===== config.mk =====
export PLATFORM = asap7
export DESIGN_NAME = pool_flatten_flat
export DESIGN_NICKNAME = d
export VERILOG_FILES = /design/src/rtl/pool_flatten_pkg.sv /design/src/rtl/pool_flatten_if.sv /design/src/rtl/pool_flatten_addr_gen.sv /design/src/rtl/pool_flatten.sv /design/src/flat_wrapper.sv
export SDC_FILE = /design/constraint.sdc
export NUM_CORES = 1
export LEC_CHECK = 0
export BUFFER_PORTS_ARGS = -buffer_cell BUFx4_ASAP7_75t_R
export CAP_MARGIN = 40
export CORE_UTILIZATION = 53
export CORNER = TC
export DETAILED_ROUTE_END_ITERATION = 16
export GPL_TIMING_DRIVEN = 1
export PLACE_DENSITY = 0.86
export REMOVE_ABC_BUFFERS = 1
export SYNTH_ARGS = -nofsm -noshare
export SYNTH_HDL_FRONTEND = slang
export SYNTH_SLANG_ARGS = --single-unit
export TNS_END_PERCENT = 100

===== constraint.sdc =====
# times in ps, capacitances in fF
create_clock -name clk -period 343 [get_ports clk]
set_input_delay 68.6 -clock clk [delete_from_list [all_inputs] [get_ports clk]]
set_output_delay 68.6 -clock clk [all_outputs]
set_load 0.5 [all_outputs]

===== src/rtl/pool_flatten_pkg.sv =====
// pool_flatten_pkg
//   Shared definitions for the max-pool / flatten stage: data and address
//   widths, memory select codes, pooling geometry and the FSM state type.
package pool_flatten_pkg;

  localparam int DATAW      = 20;
  localparam int ADDRW      = 12;

  // Memory select codes driven on csel
  localparam logic [2:0] CSEL_NONE = 3'b000;
  localparam logic [2:0] CSEL_L0K0 = 3'b001;
  localparam logic [2:0] CSEL_L0K1 = 3'b010;
  localparam logic [2:0] CSEL_L1K0 = 3'b011;
  localparam logic [2:0] CSEL_L1K1 = 3'b100;
  localparam logic [2:0] CSEL_L2   = 3'b101;

  // Pooled map is POOL_DIM x POOL_DIM; each (pixel, kernel) takes PIX_CYCLES
  localparam int POOL_DIM   = 32;
  localparam int PIX_CYCLES = 7;
  localparam int NUM_PIX    = POOL_DIM * POOL_DIM;
  localparam int PIXW       = $clog2(NUM_PIX);

  typedef enum logic [2:0] {
    S_IDLE = 3'd0,
    S_RD   = 3'd1,
    S_WAIT = 3'd2,
    S_WR1  = 3'd3,
    S_WR2  = 3'd4,
    S_FIN  = 3'd5
  } state_t;

  function automatic logic [2:0] rd_csel(input logic k);
    return k ? CSEL_L0K1 : CSEL_L0K0;
  endfunction

  function automatic logic [2:0] wr_csel(input logic k);
    return k ? CSEL_L1K1 : CSEL_L1K0;
  endfunction

endpackage


===== src/rtl/pool_flatten_if.sv =====
// pool_flatten_if
//   Bundles the start/done control and the shared testfixture memory port.
//   master: the pool_flatten block; slave: the testfixture / memories.
//   Signals:
//     start      one-cycle start pulse (slave -> master)
//     cdata_rd   read data from the selected memory (slave -> master)
//     crd        read strobe, caddr_rd read address
//     cwr        write strobe, cdata_wr / caddr_wr write data / address
//     csel       memory select code
//     busy, done status; dbg_state exposes the FSM state
//   Strobe semantics: crd / cwr are single-cycle qualifiers with no
//   back-pressure. Address, data and csel are valid in every cycle the
//   matching strobe is high; a read issued in cycle n returns data that is
//   valid for sampling at the rising edge ending cycle n+1.
interface pool_flatten_if;
  import pool_flatten_pkg::*;

  logic             start;
  logic [DATAW-1:0] cdata_rd;
  logic             crd;
  logic [ADDRW-1:0] caddr_rd;
  logic             cwr;
  logic [DATAW-1:0] cdata_wr;
  logic [ADDRW-1:0] caddr_wr;
  logic [2:0]       csel;
  logic             busy;
  logic             done;
  state_t           dbg_state;

  modport master (
    input  start, cdata_rd,
    output crd, caddr_rd, cwr, cdata_wr, caddr_wr, csel, busy, done, dbg_state
  );

  modport slave (
    output start, cdata_rd,
    input  crd, caddr_rd, cwr, cdata_wr, caddr_wr, csel, busy, done, dbg_state
  );

endinterface


===== src/rtl/pool_flatten_addr_gen.sv =====
// pool_addr_gen
//   Owns the pooled-pixel counter p, kernel bit k and window sub-index
//   {dy,dx}, and derives all memory addresses from them.
//   Ports:
//     clk, reset   clock, asynchronous active-high reset
//     i_sub_inc    advance {dy,dx} (wraps 3 -> 0)
//     i_pix_inc    advance k, carrying into p (wraps at p=1023,k=1)
//     o_sub        current {dy,dx}
//     o_k          current kernel
//     o_src_addr   {py, dy, px, dx} into the 64x64 layer-0 map
//     o_l1_addr    {2'b00, p}
//     o_l2_addr    {1'b0, p, k}
//     o_last       high on the final (p,k) pair of a pass
module pool_addr_gen
  import pool_flatten_pkg::*;
(
  input  logic             clk,
  input  logic             reset,
  input  logic             i_sub_inc,
  input  logic             i_pix_inc,
  output logic [1:0]       o_sub,
  output logic             o_k,
  output logic [ADDRW-1:0] o_src_addr,
  output logic [ADDRW-1:0] o_l1_addr,
  output logic [ADDRW-1:0] o_l2_addr,
  output logic             o_last
);

  logic [PIXW-1:0] r_p;
  logic            r_k;
  logic [1:0]      r_sub;

  always_ff @(posedge clk or posedge reset) begin
    if (reset) begin
      r_p   <= '0;
      r_k   <= 1'b0;
      r_sub <= 2'd0;
    end else begin
      if (i_sub_inc) r_sub <= r_sub + 2'd1;
      if (i_pix_inc) begin
        // Kernel is the inner loop: p only advances after k=1
        r_k <= ~r_k;
        if (r_k) r_p <= r_p + 1'b1;
      end
    end
  end

  assign o_sub      = r_sub;
  assign o_k        = r_k;
  // p = {py, px}; the source pixel is row 2py+dy, column 2px+dx of 64
  assign o_src_addr = {r_p[PIXW-1:PIXW/2], r_sub[1], r_p[PIXW/2-1:0], r_sub[0]};
  assign o_l1_addr  = {2'b00, r_p};
  assign o_l2_addr  = {1'b0, r_p, r_k};
  assign o_last     = (r_p == PIXW'(NUM_PIX - 1)) && r_k;

endmodule


===== src/rtl/pool_flatten.sv =====
// pool_flatten
//   2x2 stride-2 signed max pooling of the two 64x64 layer-0 maps into the
//   32x32 layer-1 maps, plus the interleaved 2048-entry layer-2 vector.
//   Each (p,k) takes 7 cycles: RD x4, WAIT, WR1 (L1), WR2 (L2).
//   Ports:
//     clk    rising-edge clock
//     reset  asynchronous active-high reset
//     bus    pool_flatten_if.master (start, memory port, busy/done, state)
module pool_flatten
  import pool_flatten_pkg::*;
(
  input  logic           clk,
  input  logic           reset,
  pool_flatten_if.master bus
);

  state_t           r_state;
  logic             r_crd;
  logic             r_cwr;
  logic             r_busy;
  logic             r_done;
  logic             r_last;
  logic [2:0]       r_csel;
  logic [ADDRW-1:0] r_caddr_rd;
  logic [ADDRW-1:0] r_caddr_wr;
  logic [DATAW-1:0] r_cdata_wr;
  logic [DATAW-1:0] r_max;

  logic [1:0]       w_sub;
  logic             w_k;
  logic [ADDRW-1:0] w_src_addr;
  logic [ADDRW-1:0] w_l1_addr;
  logic [ADDRW-1:0] w_l2_addr;
  logic             w_last;
  logic             w_sub_inc;
  logic             w_pix_inc;
  logic             w_cap;
  logic             w_first;
  logic [DATAW-1:0] w_max_next;

  // The sub counter holds the index of the next read to issue, so it is
  // bumped on every edge that registers a new read address. In RD it reads
  // 1,2,3,0 for reads 0..3; sub==0 in RD marks the cycle issuing read 3.
  assign w_sub_inc = ((r_state == S_IDLE) && bus.start) ||
                     ((r_state == S_RD) && (w_sub != 2'd0)) ||
                     ((r_state == S_WR2) && !r_last);
  // Advancing (p,k) during WR1 lets WR2 launch the next read directly from
  // the counters; the L2 address for WR2 is registered on that same edge.
  assign w_pix_inc = (r_state == S_WR1);

  pool_addr_gen u_addr_gen (
    .clk        (clk),
    .reset      (reset),
    .i_sub_inc  (w_sub_inc),
    .i_pix_inc  (w_pix_inc),
    .o_sub      (w_sub),
    .o_k        (w_k),
    .o_src_addr (w_src_addr),
    .o_l1_addr  (w_l1_addr),
    .o_l2_addr  (w_l2_addr),
    .o_last     (w_last)
  );

  // Read j lands at the end of the cycle after it was issued: reads 0..2
  // are captured during the RD cycles for reads 1..3, read 3 during WAIT.
  assign w_cap   = ((r_state == S_RD) && (w_sub != 2'd1)) || (r_state == S_WAIT);
  assign w_first = (r_state == S_RD) && (w_sub == 2'd2);
  // Strict greater-than keeps the earlier sample on a tie
  assign w_max_next = (w_first || ($signed(bus.cdata_rd) > $signed(r_max))) ?
                      bus.cdata_rd : r_max;

  always_ff @(posedge clk or posedge reset) begin
    if (reset) begin
      r_state    <= S_IDLE;
      r_crd      <= 1'b0;
      r_cwr      <= 1'b0;
      r_busy     <= 1'b0;
      r_done     <= 1'b0;
      r_last     <= 1'b0;
      r_csel     <= CSEL_NONE;
      r_caddr_rd <= '0;
      r_caddr_wr <= '0;
      r_cdata_wr <= '0;
      r_max      <= '0;
    end else begin
      if (w_cap) r_max <= w_max_next;
      case (r_state)
        S_IDLE: begin
          if (bus.start) begin
            r_state    <= S_RD;
            r_busy     <= 1'b1;
            r_crd      <= 1'b1;
            r_csel     <= rd_csel(w_k);
            r_caddr_rd <= w_src_addr;
          end
        end
        S_RD: begin
          if (w_sub == 2'd0) begin
            r_state <= S_WAIT;
            r_crd   <= 1'b0;
          end else begin
            r_caddr_rd <= w_src_addr;
          end
        end
        S_WAIT: begin
          r_state    <= S_WR1;
          r_cwr      <= 1'b1;
          r_csel     <= wr_csel(w_k);
          r_caddr_wr <= w_l1_addr;
          r_cdata_wr <= w_max_next;
        end
        S_WR1: begin
          r_state    <= S_WR2;
          r_csel     <= CSEL_L2;
          r_caddr_wr <= w_l2_addr;
          r_last     <= w_last;
        end
        S_WR2: begin
          r_cwr <= 1'b0;
          if (r_last) begin
            r_state <= S_FIN;
            r_csel  <= CSEL_NONE;
            r_busy  <= 1'b0;
            r_done  <= 1'b1;
            r_last  <= 1'b0;
          end else begin
            // Counters already point at the next (p,k)
            r_state    <= S_RD;
            r_crd      <= 1'b1;
            r_csel     <= rd_csel(w_k);
            r_caddr_rd <= w_src_addr;
          end
        end
        S_FIN: begin
          r_state <= S_IDLE;
          r_done  <= 1'b0;
        end
        default: r_state <= S_IDLE;
      endcase
    end
  end

  assign bus.crd       = r_crd;
  assign bus.caddr_rd  = r_caddr_rd;
  assign bus.cwr       = r_cwr;
  assign bus.cdata_wr  = r_cdata_wr;
  assign bus.caddr_wr  = r_caddr_wr;
  assign bus.csel      = r_csel;
  assign bus.busy      = r_busy;
  assign bus.done      = r_done;
  assign bus.dbg_state = r_state;

endmodule


===== src/flat_wrapper.sv =====
// flat-port wrapper written by rule: the top's interface ports become plain ports
module pool_flatten_flat import pool_flatten_pkg::*;
  (clk, reset, bus_start, bus_cdata_rd, bus_crd, bus_caddr_rd, bus_cwr, bus_cdata_wr, bus_caddr_wr, bus_csel, bus_busy, bus_done, bus_dbg_state);
  pool_flatten_if bus_i ();
  input  logic clk;
  input  logic reset;
  input wire logic [$bits(bus_i.start)-1:0] bus_start;
  input wire logic [$bits(bus_i.cdata_rd)-1:0] bus_cdata_rd;
  output wire logic [$bits(bus_i.crd)-1:0] bus_crd;
  output wire logic [$bits(bus_i.caddr_rd)-1:0] bus_caddr_rd;
  output wire logic [$bits(bus_i.cwr)-1:0] bus_cwr;
  output wire logic [$bits(bus_i.cdata_wr)-1:0] bus_cdata_wr;
  output wire logic [$bits(bus_i.caddr_wr)-1:0] bus_caddr_wr;
  output wire logic [$bits(bus_i.csel)-1:0] bus_csel;
  output wire logic [$bits(bus_i.busy)-1:0] bus_busy;
  output wire logic [$bits(bus_i.done)-1:0] bus_done;
  output wire logic [$bits(bus_i.dbg_state)-1:0] bus_dbg_state;
  assign bus_i.start = bus_start;
  assign bus_i.cdata_rd = bus_cdata_rd;
  assign bus_crd = bus_i.crd;
  assign bus_caddr_rd = bus_i.caddr_rd;
  assign bus_cwr = bus_i.cwr;
  assign bus_cdata_wr = bus_i.cdata_wr;
  assign bus_caddr_wr = bus_i.caddr_wr;
  assign bus_csel = bus_i.csel;
  assign bus_busy = bus_i.busy;
  assign bus_done = bus_i.done;
  assign bus_dbg_state = bus_i.dbg_state;
  pool_flatten u_core (.clk(clk), .reset(reset), .bus(bus_i));
endmodule

==> results of run 1 <==
final cells by class:
class / instances / area (um2)
Timing Repair Buffer: 138 / 13.8
Clock buffer: 15 / 1.82
Inverter: 106 / 4.68
Tap cell: 88 / 2.57
Clock inverter: 1 / 0.0875
Tie cell: 88 / 3.85
Sequential cell: 87 / 33.0
Fill cell: 695 / 46.9
Multi-Input combinational cell: 345 / 37.6
synth_stat cells (all sizes together), types with 2 or more instances:
library cell	instances
AND2	12
AND3	7
AND4	3
AND5	5
AO21	42
AO22	5
AO221	3
AO32	2
AOI21	2
AOI22	21
BUF	43
DFFASRHQN	87
INV	106
MAJ	3
NAND2	69
NOR3	2
OA21	17
OA211	56
OA22	2
OAI21	6
OR2	8
OR3	27
OR4	23
XNOR2	10
XOR2	16
layer usage:
metal  up-vias  GRT usage  part of all wire
M5           0     0.0274             0.027
M1        2259          -                 -
M7           -          0                 0
M2        3349      0.228              0.33
M4          68     0.0315              0.12
M6           0          0                 0
M3         484      0.220              0.52
state kept, by name, indices dropped and copies added, names as in the netlist:
name,count
u_core.bus.cdata_wr,20
u_core.bus.csel,3
u_core.bus.cwr,1
u_core.u_addr_gen.o_sub,2
u_core.bus.caddr_wr,11
u_core.bus.crd,1
u_core.u_addr_gen.r_p,10
u_core.bus.dbg_state,3
u_core.bus.busy,1
u_core.bus.done,1
u_core.r_last,1
u_core.u_addr_gen.o_k,1
u_core.bus.caddr_rd,12
u_core.r_max,20
worst paths after layout:
kind	from	end	slack (ps)	cells past startpoint
min in group clk	bus_start	u_core.bus.busy$_DFFE_PP0P_	52	3
worst max register to register	u_core.r_max[12]$_DFFE_PP0P_	u_core.r_max[10]$_DFFE_PP0P_	-15	8
worst min-delay path	reset	u_core.bus.cdata_wr[18]$_DFFE_PP0P_	24	2
worst min register to register	u_core.bus.csel[2]$_DFFE_PP0P_	u_core.bus.csel[2]$_DFFE_PP0P_	57	1
max in group asynchronous	reset	u_core.r_max[6]$_DFFE_PP0P_	217	3
worst max-delay path	u_core.r_max[12]$_DFFE_PP0P_	u_core.r_max[10]$_DFFE_PP0P_	-15	8
repair_timing:
item,4_1_cts,5_1_grt
setup endpoints to repair,39,39
pin swaps,33,9
hold buffers,0,0
gates resized for setup,1,2
setup buffers,1,1
where the power goes:
group | total, uW | internal (uW) | switching [uW]
Combinational | 1270 | 699 | 568
Sequential | 584 | 482 | 102
Clock | 198 | 98.0 | 100
stage by stage:
step	util	TNS (ps)	hold slack, ps
floorplan	-	-8458	54.8
global placement	0.660	-1216	56.9
detailed placement	0.660	-1337	57.3
CTS	0.674	-287	26.3
global route	0.675	-605	23.6
finish	0.675	-359	24.4
logic make-up (layout without fill, tap and decap cells):
| kind of cell | count (synthesis) | count (layout) | synth area share |
|---|---|---|---|
| compound gates | 158 | 158 | 0.228 |
| xor+xnor | 26 | 26 | 0.0527 |
| fa+ha+maj | 3 | 3 | 0.00498 |
| buf+inv | 149 | 260 | 0.106 |
| flops | 87 | 87 | 0.417 |
| other cells | 2 | 88 | 0.00111 |
| simple gates | 158 | 158 | 0.190 |
==> run summary, run 1 <==
CRITICAL PATH
------------------------------------------------------------------------------------------------------
Largest fanout on the critical path                                                                 17
Type of the worst setup path                                                                   reg2reg
Worst-path cell chain                                                                     XOR2x2, AND5x2, AND5x1, OA211x2, OA31x2, BUFx6f, OR3x1, OA211x2
Maximum single-stage delay on the critical path                                                  70 ps
Cell family contributing the most delay on the critical path                              simple AND/OR/NAND/NOR gates
Worst Path Required                                                                             391 ps
Cell type with the highest occurrence count on the critical path                          OA211x2_ASAP7_75t_R
Category of the worst setup path launch point                                                flip-flop
Critical Path AT                                                                                406 ps
Number of buffer and inverter instances along the worst setup path                                   1
Endpoint kind of the worst setup timing path                                                 flip-flop
CP max-delay cell                                                                         DFFASRHQNx1_ASAP7_75t_R

STA
------------------------------------------------------------------------------------------------------
Transition time at the pin with the least slew margin                                           133 ps
Unrepaired setup endpoints after global routing                                                   true
Final Hold Vio Count                                                                                 0
Minimum period implied by the final worst setup slack                                           358 ps
FMAX                                                                                          2790 MHz
Number of max-slew violations in the final report                                                    0
Final worst path period share                                                                     1.04
Number of setup violations in the final report                                                      39
Smallest setup slack after layout                                                             -15.3 ps
Worst slew slack as a fraction of its limit                                                      0.586
Post-Route Skew                                                                                5.21 ps

CLOCKING
------------------------------------------------------------------------------------------------------
Clock tree from TritonCTS                                                                         done
Worst-case clock buffer depth                                                                        2
Total clock sinks                                                                                   87
Total CTS buffers                                                                                    9
Clock transition at the register clock pins on the worst setup and hold paths after CTS          25 ps
Maximum level of the CTS H-tree                                                                      3
Clock network latency to the later pin of the worst-skew pair                                    67 ps
Cell at the root of the clock tree                                                        BUFx4_ASAP7_75t_R

CELLS AND AREA
------------------------------------------------------------------------------------------------------
Final Cell Area                                                                               97.4 um2
Fraction of final layout cells with drive strength greater than 1                                0.369
Most frequent cells in the layout                                                         INVx1_ASAP7_75t_R (104), DFFASRHQNx1_ASAP7_75t_R (87), TIEHIx1_ASAP7_75t_R (87)
Area growth from synthesis to final layout                                                       23.2%
Non-filler instance count after layout                                                             868
Nets@finish                                                                                        798
Total inserted antenna cells                                                                         0
Most frequent standard cell in the layout excluding fill and tap cells                    INVx1_ASAP7_75t_R

SYNTH
------------------------------------------------------------------------------------------------------
Async S/R FF share, synth                                                                         1.00
Register bit total from synthesis                                                                   87
Synthesis warning total                                                                              1
Post-Syn Instances                                                                                 583
Cell variety after synth                                                                            39
Biggest area consumer among synthesized cells                                             DFFASRHQNx1_ASAP7_75t_R
Synth Cell Area                                                                               79.1 um2
Average cell area after synthesis                                                            0.136 um2
Leading cell types by total area after synthesis                                          DFFASRHQNx1_ASAP7_75t_R (42%), OA211x2_ASAP7_75t_R (8.3%), NAND2x1_ASAP7_75t_R (7.6%)
Portion of the post-synthesis area used by sequential elements                                   0.417
Most used DFF post-synth                                                                  DFFASRHQNx1_ASAP7_75t_R
Share of the synthesized area in the top cell type                                               0.417

DIE
------------------------------------------------------------------------------------------------------
Floorplan die height                                                                           14.2 um
Row Count                                                                                           44
Placeable core region                                                                          144 um2
Horizontal die dimension                                                                       14.2 um
Count of pins on the block boundary                                                                 77
Effective utilization at floorplan                                                               0.548
Area of the die                                                                                202 um2

GRT
------------------------------------------------------------------------------------------------------
Total global routing overflow                                                                        0
Wire length of the first global-routing pass                                                   2710 um
Total track usage                                                                                0.104
Via count of the first global-routing pass                                                       5,808
Largest net degree at the start of global routing                                                   59

PWR
------------------------------------------------------------------------------------------------------
Static leakage                                                                               0.0695 uW
Power Total                                                                                    2050 uW
Power density relative to cell area                                                       21,000 nW/um2
Peak supply drop                                                                               6250 uV

ROUTE
------------------------------------------------------------------------------------------------------
WL M4                                                                                           204 um
Iter 0 DRT Violations                                                                              173
Routed length on M2                                                                             548 um
Overall routed net length                                                                      1680 um
Via density                                                                                       7.10
ANT nets after route                                                                                 0
Total via count in the routed design                                                             6,160
Number of detailed-routing iterations run before antenna repair                                      4
Routed wire length per instance                                                                1.94 um
DRC errors left                                                                                      0
Routed length on M3                                                                             882 um

PLACEMENT
------------------------------------------------------------------------------------------------------
Number of instances in the placed design                                                           850
Port bufs                                                                                           75
Post-placement worst setup slack                                                              -35.4 ps
Global placer's final weighted congestion                                                        0.567
Half-perimeter wire length of the detailed placement result                                    1200 um
Cell area after placement                                                                     95.3 um2

RUN STATUS
------------------------------------------------------------------------------------------------------
Run status                                                                                finished with violations
Failing checks                                                                            negative setup slack

RUN
------------------------------------------------------------------------------------------------------
Max-cap violations                                                                                   0

HOLD PATH
------------------------------------------------------------------------------------------------------
Tightest Hold Check Type                                                                      in2async

Power figures use the tool's default switching activity.
==> inputs of run 2 (changes only) <==
PLACE_DENSITY = 0.78   (was 0.86)
==> run summary, run 2 (same netlist as run 1, synthesis figures left out) <==
PWR
------------------------------------------------------------------------------------------------------
Switching power                                                                                 775 uW   +0.71%
Part of the total power dissipated in the clock network                                          0.087   -0.010
Power density relative to cell area                                                       20,900 nW/um2   -0.74%
Sequential fraction of design power                                                              0.283   -0.002
Net Sw Frac                                                                                      0.379   +0.00343
Static leakage                                                                               0.0702 uW   +0.94%
Cell-internal power                                                                            1270 uW   -0.75%
Peak supply drop                                                                               6510 uV   +4.3%
Part of the power in combinational logic                                                         0.631   +0.013

CRITICAL PATH
------------------------------------------------------------------------------------------------------
Endpoint kind of the worst setup timing path                                                 flip-flop
Crit path launch                                                                          u_core.r_max[14]$_DFFE_PP0P_
Reg2Reg Launch Point                                                                      u_core.r_max[14]$_DFFE_PP0P_
Largest fanout on the critical path                                                                 14   -3
R2R Setup Slk                                                                                   -16 ps   about the same
R2r endpoint                                                                              u_core.r_max[11]$_DFFE_PP0P_
Worst Path Required                                                                             392 ps   about the same
Category of the worst setup path launch point                                                flip-flop
Reg2Reg Depth                                                                                        8   unchanged
Critical Path AT                                                                                407 ps   about the same
Type of the worst setup path                                                                   reg2reg

CELLS AND AREA
------------------------------------------------------------------------------------------------------
Area growth from synthesis to final layout                                                       23.9%
Combined area of the multi-input logic cells                                                  37.6 um2   unchanged
Most frequent cells in the layout                                                         INVx1_ASAP7_75t_R (104), DFFASRHQNx1_ASAP7_75t_R (87), TIEHIx1_ASAP7_75t_R (87)
Total inserted antenna cells                                                                         0   unchanged
Final Cell Area                                                                               98.0 um2   +0.54%
Non-filler instance count after layout                                                             876   +0.92%
Footprint of the flip-flops and latches                                                       33.0 um2   unchanged
Most frequent standard cell in the layout excluding fill and tap cells                    INVx1_ASAP7_75t_R
Nets@finish                                                                                        806   +1.0%
Filler instances                                                                                   755   +8.6%
Final core area utilization                                                                      0.679   +0.00364
Fraction of final layout cells with drive strength greater than 1                                0.376   +0.00640

DIE
------------------------------------------------------------------------------------------------------
Row Count                                                                                           44   unchanged
Count of pins on the block boundary                                                                 77   unchanged
Floorplan die height                                                                           14.2 um   unchanged
Horizontal die dimension                                                                       14.2 um   unchanged
Area of the die                                                                                202 um2   unchanged
Placeable core region                                                                          144 um2   unchanged
Effective utilization at floorplan                                                               0.548   unchanged

ROUTE
------------------------------------------------------------------------------------------------------
Overall routed net length                                                                      1670 um   -0.48%
Number of detailed-routing iterations run before antenna repair                                      4   unchanged
Routed wire length per instance                                                                1.91 um   -1.4%
DRC errors left                                                                                      0   unchanged
ANT nets after route                                                                                 0   unchanged
Iter 0 DRT Violations                                                                              189   +9.2%
Total via count in the routed design                                                             6,096   -1.0%
Via density                                                                                       6.96   -1.9%

RUN STATUS
------------------------------------------------------------------------------------------------------
Run status                                                                                finished with violations
Failing checks                                                                            negative setup slack

STA
------------------------------------------------------------------------------------------------------
Worst slew slack as a fraction of its limit                                                      0.592   +0.00633
Unrepaired setup endpoints after global routing                                                   true
Transition time at the pin with the least slew margin                                           131 ps   -2.02 ps
Number of max-slew violations in the final report                                                    0   unchanged
Smallest setup slack after layout                                                             -15.6 ps   -0.321 ps
Hold Slack                                                                                     24.6 ps   +0.173 ps
Final Hold Vio Count                                                                                 0   unchanged
Final worst path period share                                                                     1.05   about the same
FMAX                                                                                          2790 MHz   about the same
Post-Route Skew                                                                                4.96 ps   -0.246 ps
Number of setup violations in the final report                                                      39   unchanged
Minimum period implied by the final worst setup slack                                           359 ps   +0.321 ps

PLACEMENT
------------------------------------------------------------------------------------------------------
Half-perimeter wire length of the detailed placement result                                    1190 um   -0.81%
Post-placement worst setup slack                                                              -37.7 ps   -2.23 ps
Cell area after placement                                                                     95.6 um2   +0.37%
Number of instances in the placed design                                                           854   +0.47%
Port bufs                                                                                           75   unchanged
Global placer's final weighted congestion                                                        0.554   -2.3%

RUN
------------------------------------------------------------------------------------------------------
Max-cap violations                                                                                   0   unchanged

CLOCKING
------------------------------------------------------------------------------------------------------
Total CTS buffers                                                                                    9   unchanged
Clock network latency to the later pin of the worst-skew pair                                    67 ps   about the same
Cell at the root of the clock tree                                                        BUFx4_ASAP7_75t_R
Clock tree from TritonCTS                                                                         done
Maximum level of the CTS H-tree                                                                      3   unchanged
Total clock sinks                                                                                   87   unchanged
Worst-case clock buffer depth                                                                        2   unchanged
Clock transition at the register clock pins on the worst setup and hold paths after CTS          27 ps   +2 ps

GRT
------------------------------------------------------------------------------------------------------
Largest net degree at the start of global routing                                                   60   +1.7%
Via count of the first global-routing pass                                                       5,667   -2.4%
Total track usage                                                                                0.105   +0.000396
Wire length of the first global-routing pass                                                   2710 um   about the same
Total global routing overflow                                                                        0   unchanged

HOLD PATH
------------------------------------------------------------------------------------------------------
Tightest Hold Check Type                                                                      in2async

run 2: changes by cell type in the layout (fill, tap and decap cells not counted):
cell / previous run / this run
BUFx3_ASAP7_75t_R: 53 / 58
BUFx6f_ASAP7_75t_R: 9 / 13
BUFx10_ASAP7_75t_R: 3 / 1
BUFx8_ASAP7_75t_R: 2 / 0
INVx3_ASAP7_75t_R: 1 / 3
INVx6_ASAP7_75t_R: 0 / 1
run 2: cell type report:
cell class	count	area share
clock inverters	4	0.00357
well taps	88	0.0262
clock buffers	12	0.0129
multi-input cells	345	0.384
inverters	106	0.0478
tie cells	88	0.0393
repair buffers	146	0.149
flip-flops and latches	87	0.337
run 2: through the flow:
step | total power [uW] | TNS (ps)
floorplan | 1470 | -8458
global placement | 1820 | -1221
detailed placement | 1840 | -1385
CTS | 2050 | -373
global route | 2120 | -695
finish | 2050 | -422
run 2: layer usage:
layer  routed length [um]  vias to the layer above  track usage
M3                    836                      476        0.212
M6                      0                        0            0
M7                      0                        -            0
M2                    597                     3286        0.243
M4                    187                       59       0.0273
M1                      -                     2275            -
M5                     52                        0       0.0289
run 2: worst max path at each step:
stage | slack [ps] | end
2_1_floorplan | -216 | u_core.r_max[0]$_DFFE_PP0P_
3_3_place_gp | -33 | u_core.bus.cdata_wr[11]$_DFFE_PP0P_
3_5_place_dp | -38 | u_core.r_max[10]$_DFFE_PP0P_
4_1_cts | -14 | u_core.r_max[10]$_DFFE_PP0P_
5_1_grt | -22 | u_core.bus.cdata_wr[11]$_DFFE_PP0P_
6_report | -16 | u_core.r_max[11]$_DFFE_PP0P_
run 2: repair_timing:
action | in CTS | in global routing
setup buffers | 5 | 0
hold buffers | 0 | 0
pin swaps | 46 | 6
resized for setup | 5 | 0
cloned | 1 | 0
setup endpoints to repair | 40 | 39
run 2: worst max-delay path, cell delays in order, from the launching register on:
cell	delay (ps)
DFFASRHQNx1_ASAP7_75t_R	67
XOR2x2_ASAP7_75t_R	40
AND5x2_ASAP7_75t_R	43
AND5x1_ASAP7_75t_R	42
OA211x2_ASAP7_75t_R	36
OA31x2_ASAP7_75t_R	38
BUFx6f_ASAP7_75t_R	25
OR3x1_ASAP7_75t_R	19
OA211x2_ASAP7_75t_R	26
run 2: power groups by stage:
stage / clock network [uW] / registers (uW) / logic, uW
floorplan: 0 / 620 / 848
global placement: 0 / 588 / 1240
detailed placement: 0 / 591 / 1250
CTS: 179 / 579 / 1290
global route: 189 / 587 / 1350
finish: 177 / 579 / 1290
==> inputs of run 3 (changes only) <==
CORE_UTILIZATION = 60   (was 53)
PLACE_DENSITY = 0.84   (was 0.78)
clock period = 419 ps   (was 343 ps; I/O delays follow)
==> run summary, run 3 (same netlist as run 1, synthesis figures left out) <==
DIE
------------------------------------------------------------------------------------------------------
Row Count                                                                                           42   -4.5%
Floorplan die height                                                                           13.5 um   -5.2%
Horizontal die dimension                                                                       13.5 um   -5.2%
Area of the die                                                                                182 um2   -10%
Placeable core region                                                                          130 um2   -10%
Effective utilization at floorplan                                                               0.609   +0.0613
Count of pins on the block boundary                                                                 77   unchanged

PWR
------------------------------------------------------------------------------------------------------
Peak supply drop                                                                               5820 uV   -11%
Power Total                                                                                    1580 uW   -23%
Power density relative to cell area                                                       17,000 nW/um2   -18%
Static leakage                                                                               0.0629 uW   -10%

CRITICAL PATH
------------------------------------------------------------------------------------------------------
Largest fanout on the critical path                                                                 13   -1
Category of the worst setup path launch point                                                flip-flop
R2r endpoint                                                                              u_core.bus.cdata_wr[13]$_DFFE_PP0P_
Worst Path Required                                                                             479 ps   +87 ps
R2R Setup Slk                                                                                    32 ps   +47 ps
Critical Path AT                                                                                447 ps   +40 ps
Reg2Reg Launch Point                                                                      u_core.r_max[10]$_DFFE_PP0P_
Reg2Reg Depth                                                                                        8   unchanged
Endpoint kind of the worst setup timing path                                                 flip-flop
Type of the worst setup path                                                                   reg2reg

CELLS AND AREA
------------------------------------------------------------------------------------------------------
Combined area of the multi-input logic cells                                                  37.6 um2   -0.12%
Fraction of final layout cells with drive strength greater than 1                                0.330   -0.0455
Most frequent cells in the layout                                                         INVx1_ASAP7_75t_R (104), DFFASRHQNx1_ASAP7_75t_R (87), TIEHIx1_ASAP7_75t_R (87)
Footprint of the flip-flops and latches                                                       33.0 um2   unchanged
Non-filler instance count after layout                                                             820   -6.4%
Total inserted antenna cells                                                                         0   unchanged
Most frequent standard cell in the layout excluding fill and tap cells                    INVx1_ASAP7_75t_R
Area growth from synthesis to final layout                                                       17.0%
Nets@finish                                                                                        755   -6.3%
Filler instances                                                                                   662   -12%

ROUTE
------------------------------------------------------------------------------------------------------
Number of detailed-routing iterations run before antenna repair                                      4   unchanged
DRC errors left                                                                                      0   unchanged
Overall routed net length                                                                      1560 um   -6.8%
Via density                                                                                       7.09   +1.9%
ANT nets after route                                                                                 0   unchanged
Iter 0 DRT Violations                                                                              179   -5.3%
Total via count in the routed design                                                             5,815   -4.6%
Routed wire length per instance                                                                1.90 um   -0.45%

CLOCKING
------------------------------------------------------------------------------------------------------
Clock network latency to the later pin of the worst-skew pair                                    65 ps   about the same
# Post-CTS Setup Buffers                                                                             0   -5
Number of buffers inserted by hold repair at cts                                                     0   unchanged
Clock transition at the register clock pins on the worst setup and hold paths after CTS          26 ps   about the same
Number of gates resized after CTS                                                                    0   -5
Clock tree from TritonCTS                                                                         done
Total clock sinks                                                                                   87   unchanged
Worst-case clock buffer depth                                                                        2   unchanged
Maximum level of the CTS H-tree                                                                      3   unchanged
Cell at the root of the clock tree                                                        BUFx4_ASAP7_75t_R
Total CTS buffers                                                                                    9   unchanged

STA
------------------------------------------------------------------------------------------------------
Unrepaired setup endpoints after global routing                                                  false
Final worst path period share                                                                    0.924   -0.121
FMAX                                                                                          2580 MHz   -7.4%
Worst slew slack as a fraction of its limit                                                      0.443   -0.150
Final Hold Vio Count                                                                                 0   unchanged
Number of max-slew violations in the final report                                                    0   unchanged
Transition time at the pin with the least slew margin                                           178 ps   +47.9 ps
Post-Route Skew                                                                                4.30 ps   -0.665 ps
Number of setup violations in the final report                                                       0   -100%
Minimum period implied by the final worst setup slack                                           387 ps   +28.8 ps
Total negative setup slack                                                                        0 ps   +422 ps

PLACEMENT
------------------------------------------------------------------------------------------------------
Number of instances in the placed design                                                           805   -5.7%
Port bufs                                                                                           75   unchanged
Global placer's final weighted congestion                                                        0.542   -2.1%
Half-perimeter wire length of the detailed placement result                                    1060 um   -11%

GRT
------------------------------------------------------------------------------------------------------
Total global routing overflow                                                                        0   unchanged
Largest net degree at the start of global routing                                                   64   +6.7%
Via count of the first global-routing pass                                                       5,350   -5.6%
Total track usage                                                                                0.108   +0.00313
Wire length of the first global-routing pass                                                   2530 um   -6.5%

RUN
------------------------------------------------------------------------------------------------------
Max-cap violations                                                                                   0   unchanged

RUN STATUS
------------------------------------------------------------------------------------------------------
Run status                                                                                finished, final reports clean

HOLD PATH
------------------------------------------------------------------------------------------------------
Tightest Hold Check Type                                                                      in2async

[run 3: cell types whose count changed in the layout (fill, tap and decap cells not counted)]
| cell | previous run | this run |
|---|---|---|
| BUFx3_ASAP7_75t_R | 58 | 18 |
| AO221x1_ASAP7_75t_R | 2 | 3 |
| BUFx10_ASAP7_75t_R | 1 | 0 |
| INVx6_ASAP7_75t_R | 1 | 0 |
| BUFx2_ASAP7_75t_R | 2 | 1 |
| OR2x4_ASAP7_75t_R | 1 | 0 |
| AO221x2_ASAP7_75t_R | 1 | 0 |
| INVx4_ASAP7_75t_R | 1 | 2 |
| OR2x2_ASAP7_75t_R | 7 | 8 |
| BUFx6f_ASAP7_75t_R | 13 | 2 |
| INVx5_ASAP7_75t_R | 0 | 1 |
[run 3: worst max-delay path by stage]
| stage | from | end | slack (ps) | cells after the start |
|---|---|---|---|---|
| after global routing | u_core.r_max[10]$_DFFE_PP0P_ | u_core.bus.cdata_wr[6]$_DFFE_PP0P_ | 24 | 8 |
| after detailed placement | bus_cdata_rd[11] | u_core.bus.cdata_wr[6]$_DFFE_PP0P_ | 15 | 9 |
| after floorplan | u_core.bus.dbg_state[0]$_DFFE_PP0P_ | u_core.r_max[0]$_DFFE_PP0P_ | -140 | 5 |
| after global placement | bus_cdata_rd[10] | u_core.bus.cdata_wr[10]$_DFFE_PP0P_ | 19 | 9 |
| after CTS | u_core.r_max[10]$_DFFE_PP0P_ | u_core.bus.cdata_wr[6]$_DFFE_PP0P_ | 34 | 8 |
| final | u_core.r_max[10]$_DFFE_PP0P_ | u_core.bus.cdata_wr[13]$_DFFE_PP0P_ | 32 | 8 |
[run 3: area by class of cell]
cell class / count / share of cell area
multi-input combinational: 345 / 0.407
inverter: 106 / 0.0506
timing repair buffer: 95 / 0.103
tie: 88 / 0.0416
tap: 84 / 0.0265
clock inverter: 5 / 0.00457
clock buffer: 10 / 0.0107
sequential: 87 / 0.357
[run 3: worst max-delay path, stage by stage, from the launching register on]
cell and delay (ps):
DFFASRHQNx1_ASAP7_75t_R 86, XOR2x2_ASAP7_75t_R 44, AND5x2_ASAP7_75t_R 42, AND5x1_ASAP7_75t_R 41, OA211x2_ASAP7_75t_R 35, NOR3x2_ASAP7_75t_R 18, BUFx3_ASAP7_75t_R 32, OR4x1_ASAP7_75t_R 41
OA211x2_ASAP7_75t_R 39
[run 3: layer usage]
metal  GRT usage  wire length, um
M5        0.0365               53
M2         0.253              535
M6             0                0
M7             0                0
M3         0.216              779
M4        0.0254              191
[run 3: power by group]
| part | switching (uW) | internal, uW | leakage [uW] |
|---|---|---|---|
| registers | 103 | 395 | 0.0150 |
| logic | 424 | 520 | 0.0463 |
| clock network | 86.3 | 46.9 | 0.00163 |
[run 3: per-stage QoR]
stage               utilization  worst slack (ps)  instance area, um2  hold slack (ps)
floorplan                     -              -140                79.1             54.8
global placement          0.702              18.9                91.1             56.5
detailed placement        0.702              15.0                91.1             57.5
CTS                       0.712              34.5                92.5             35.6
global route              0.712              23.8                92.5             31.2
finish                    0.712              31.7                92.5             34.9
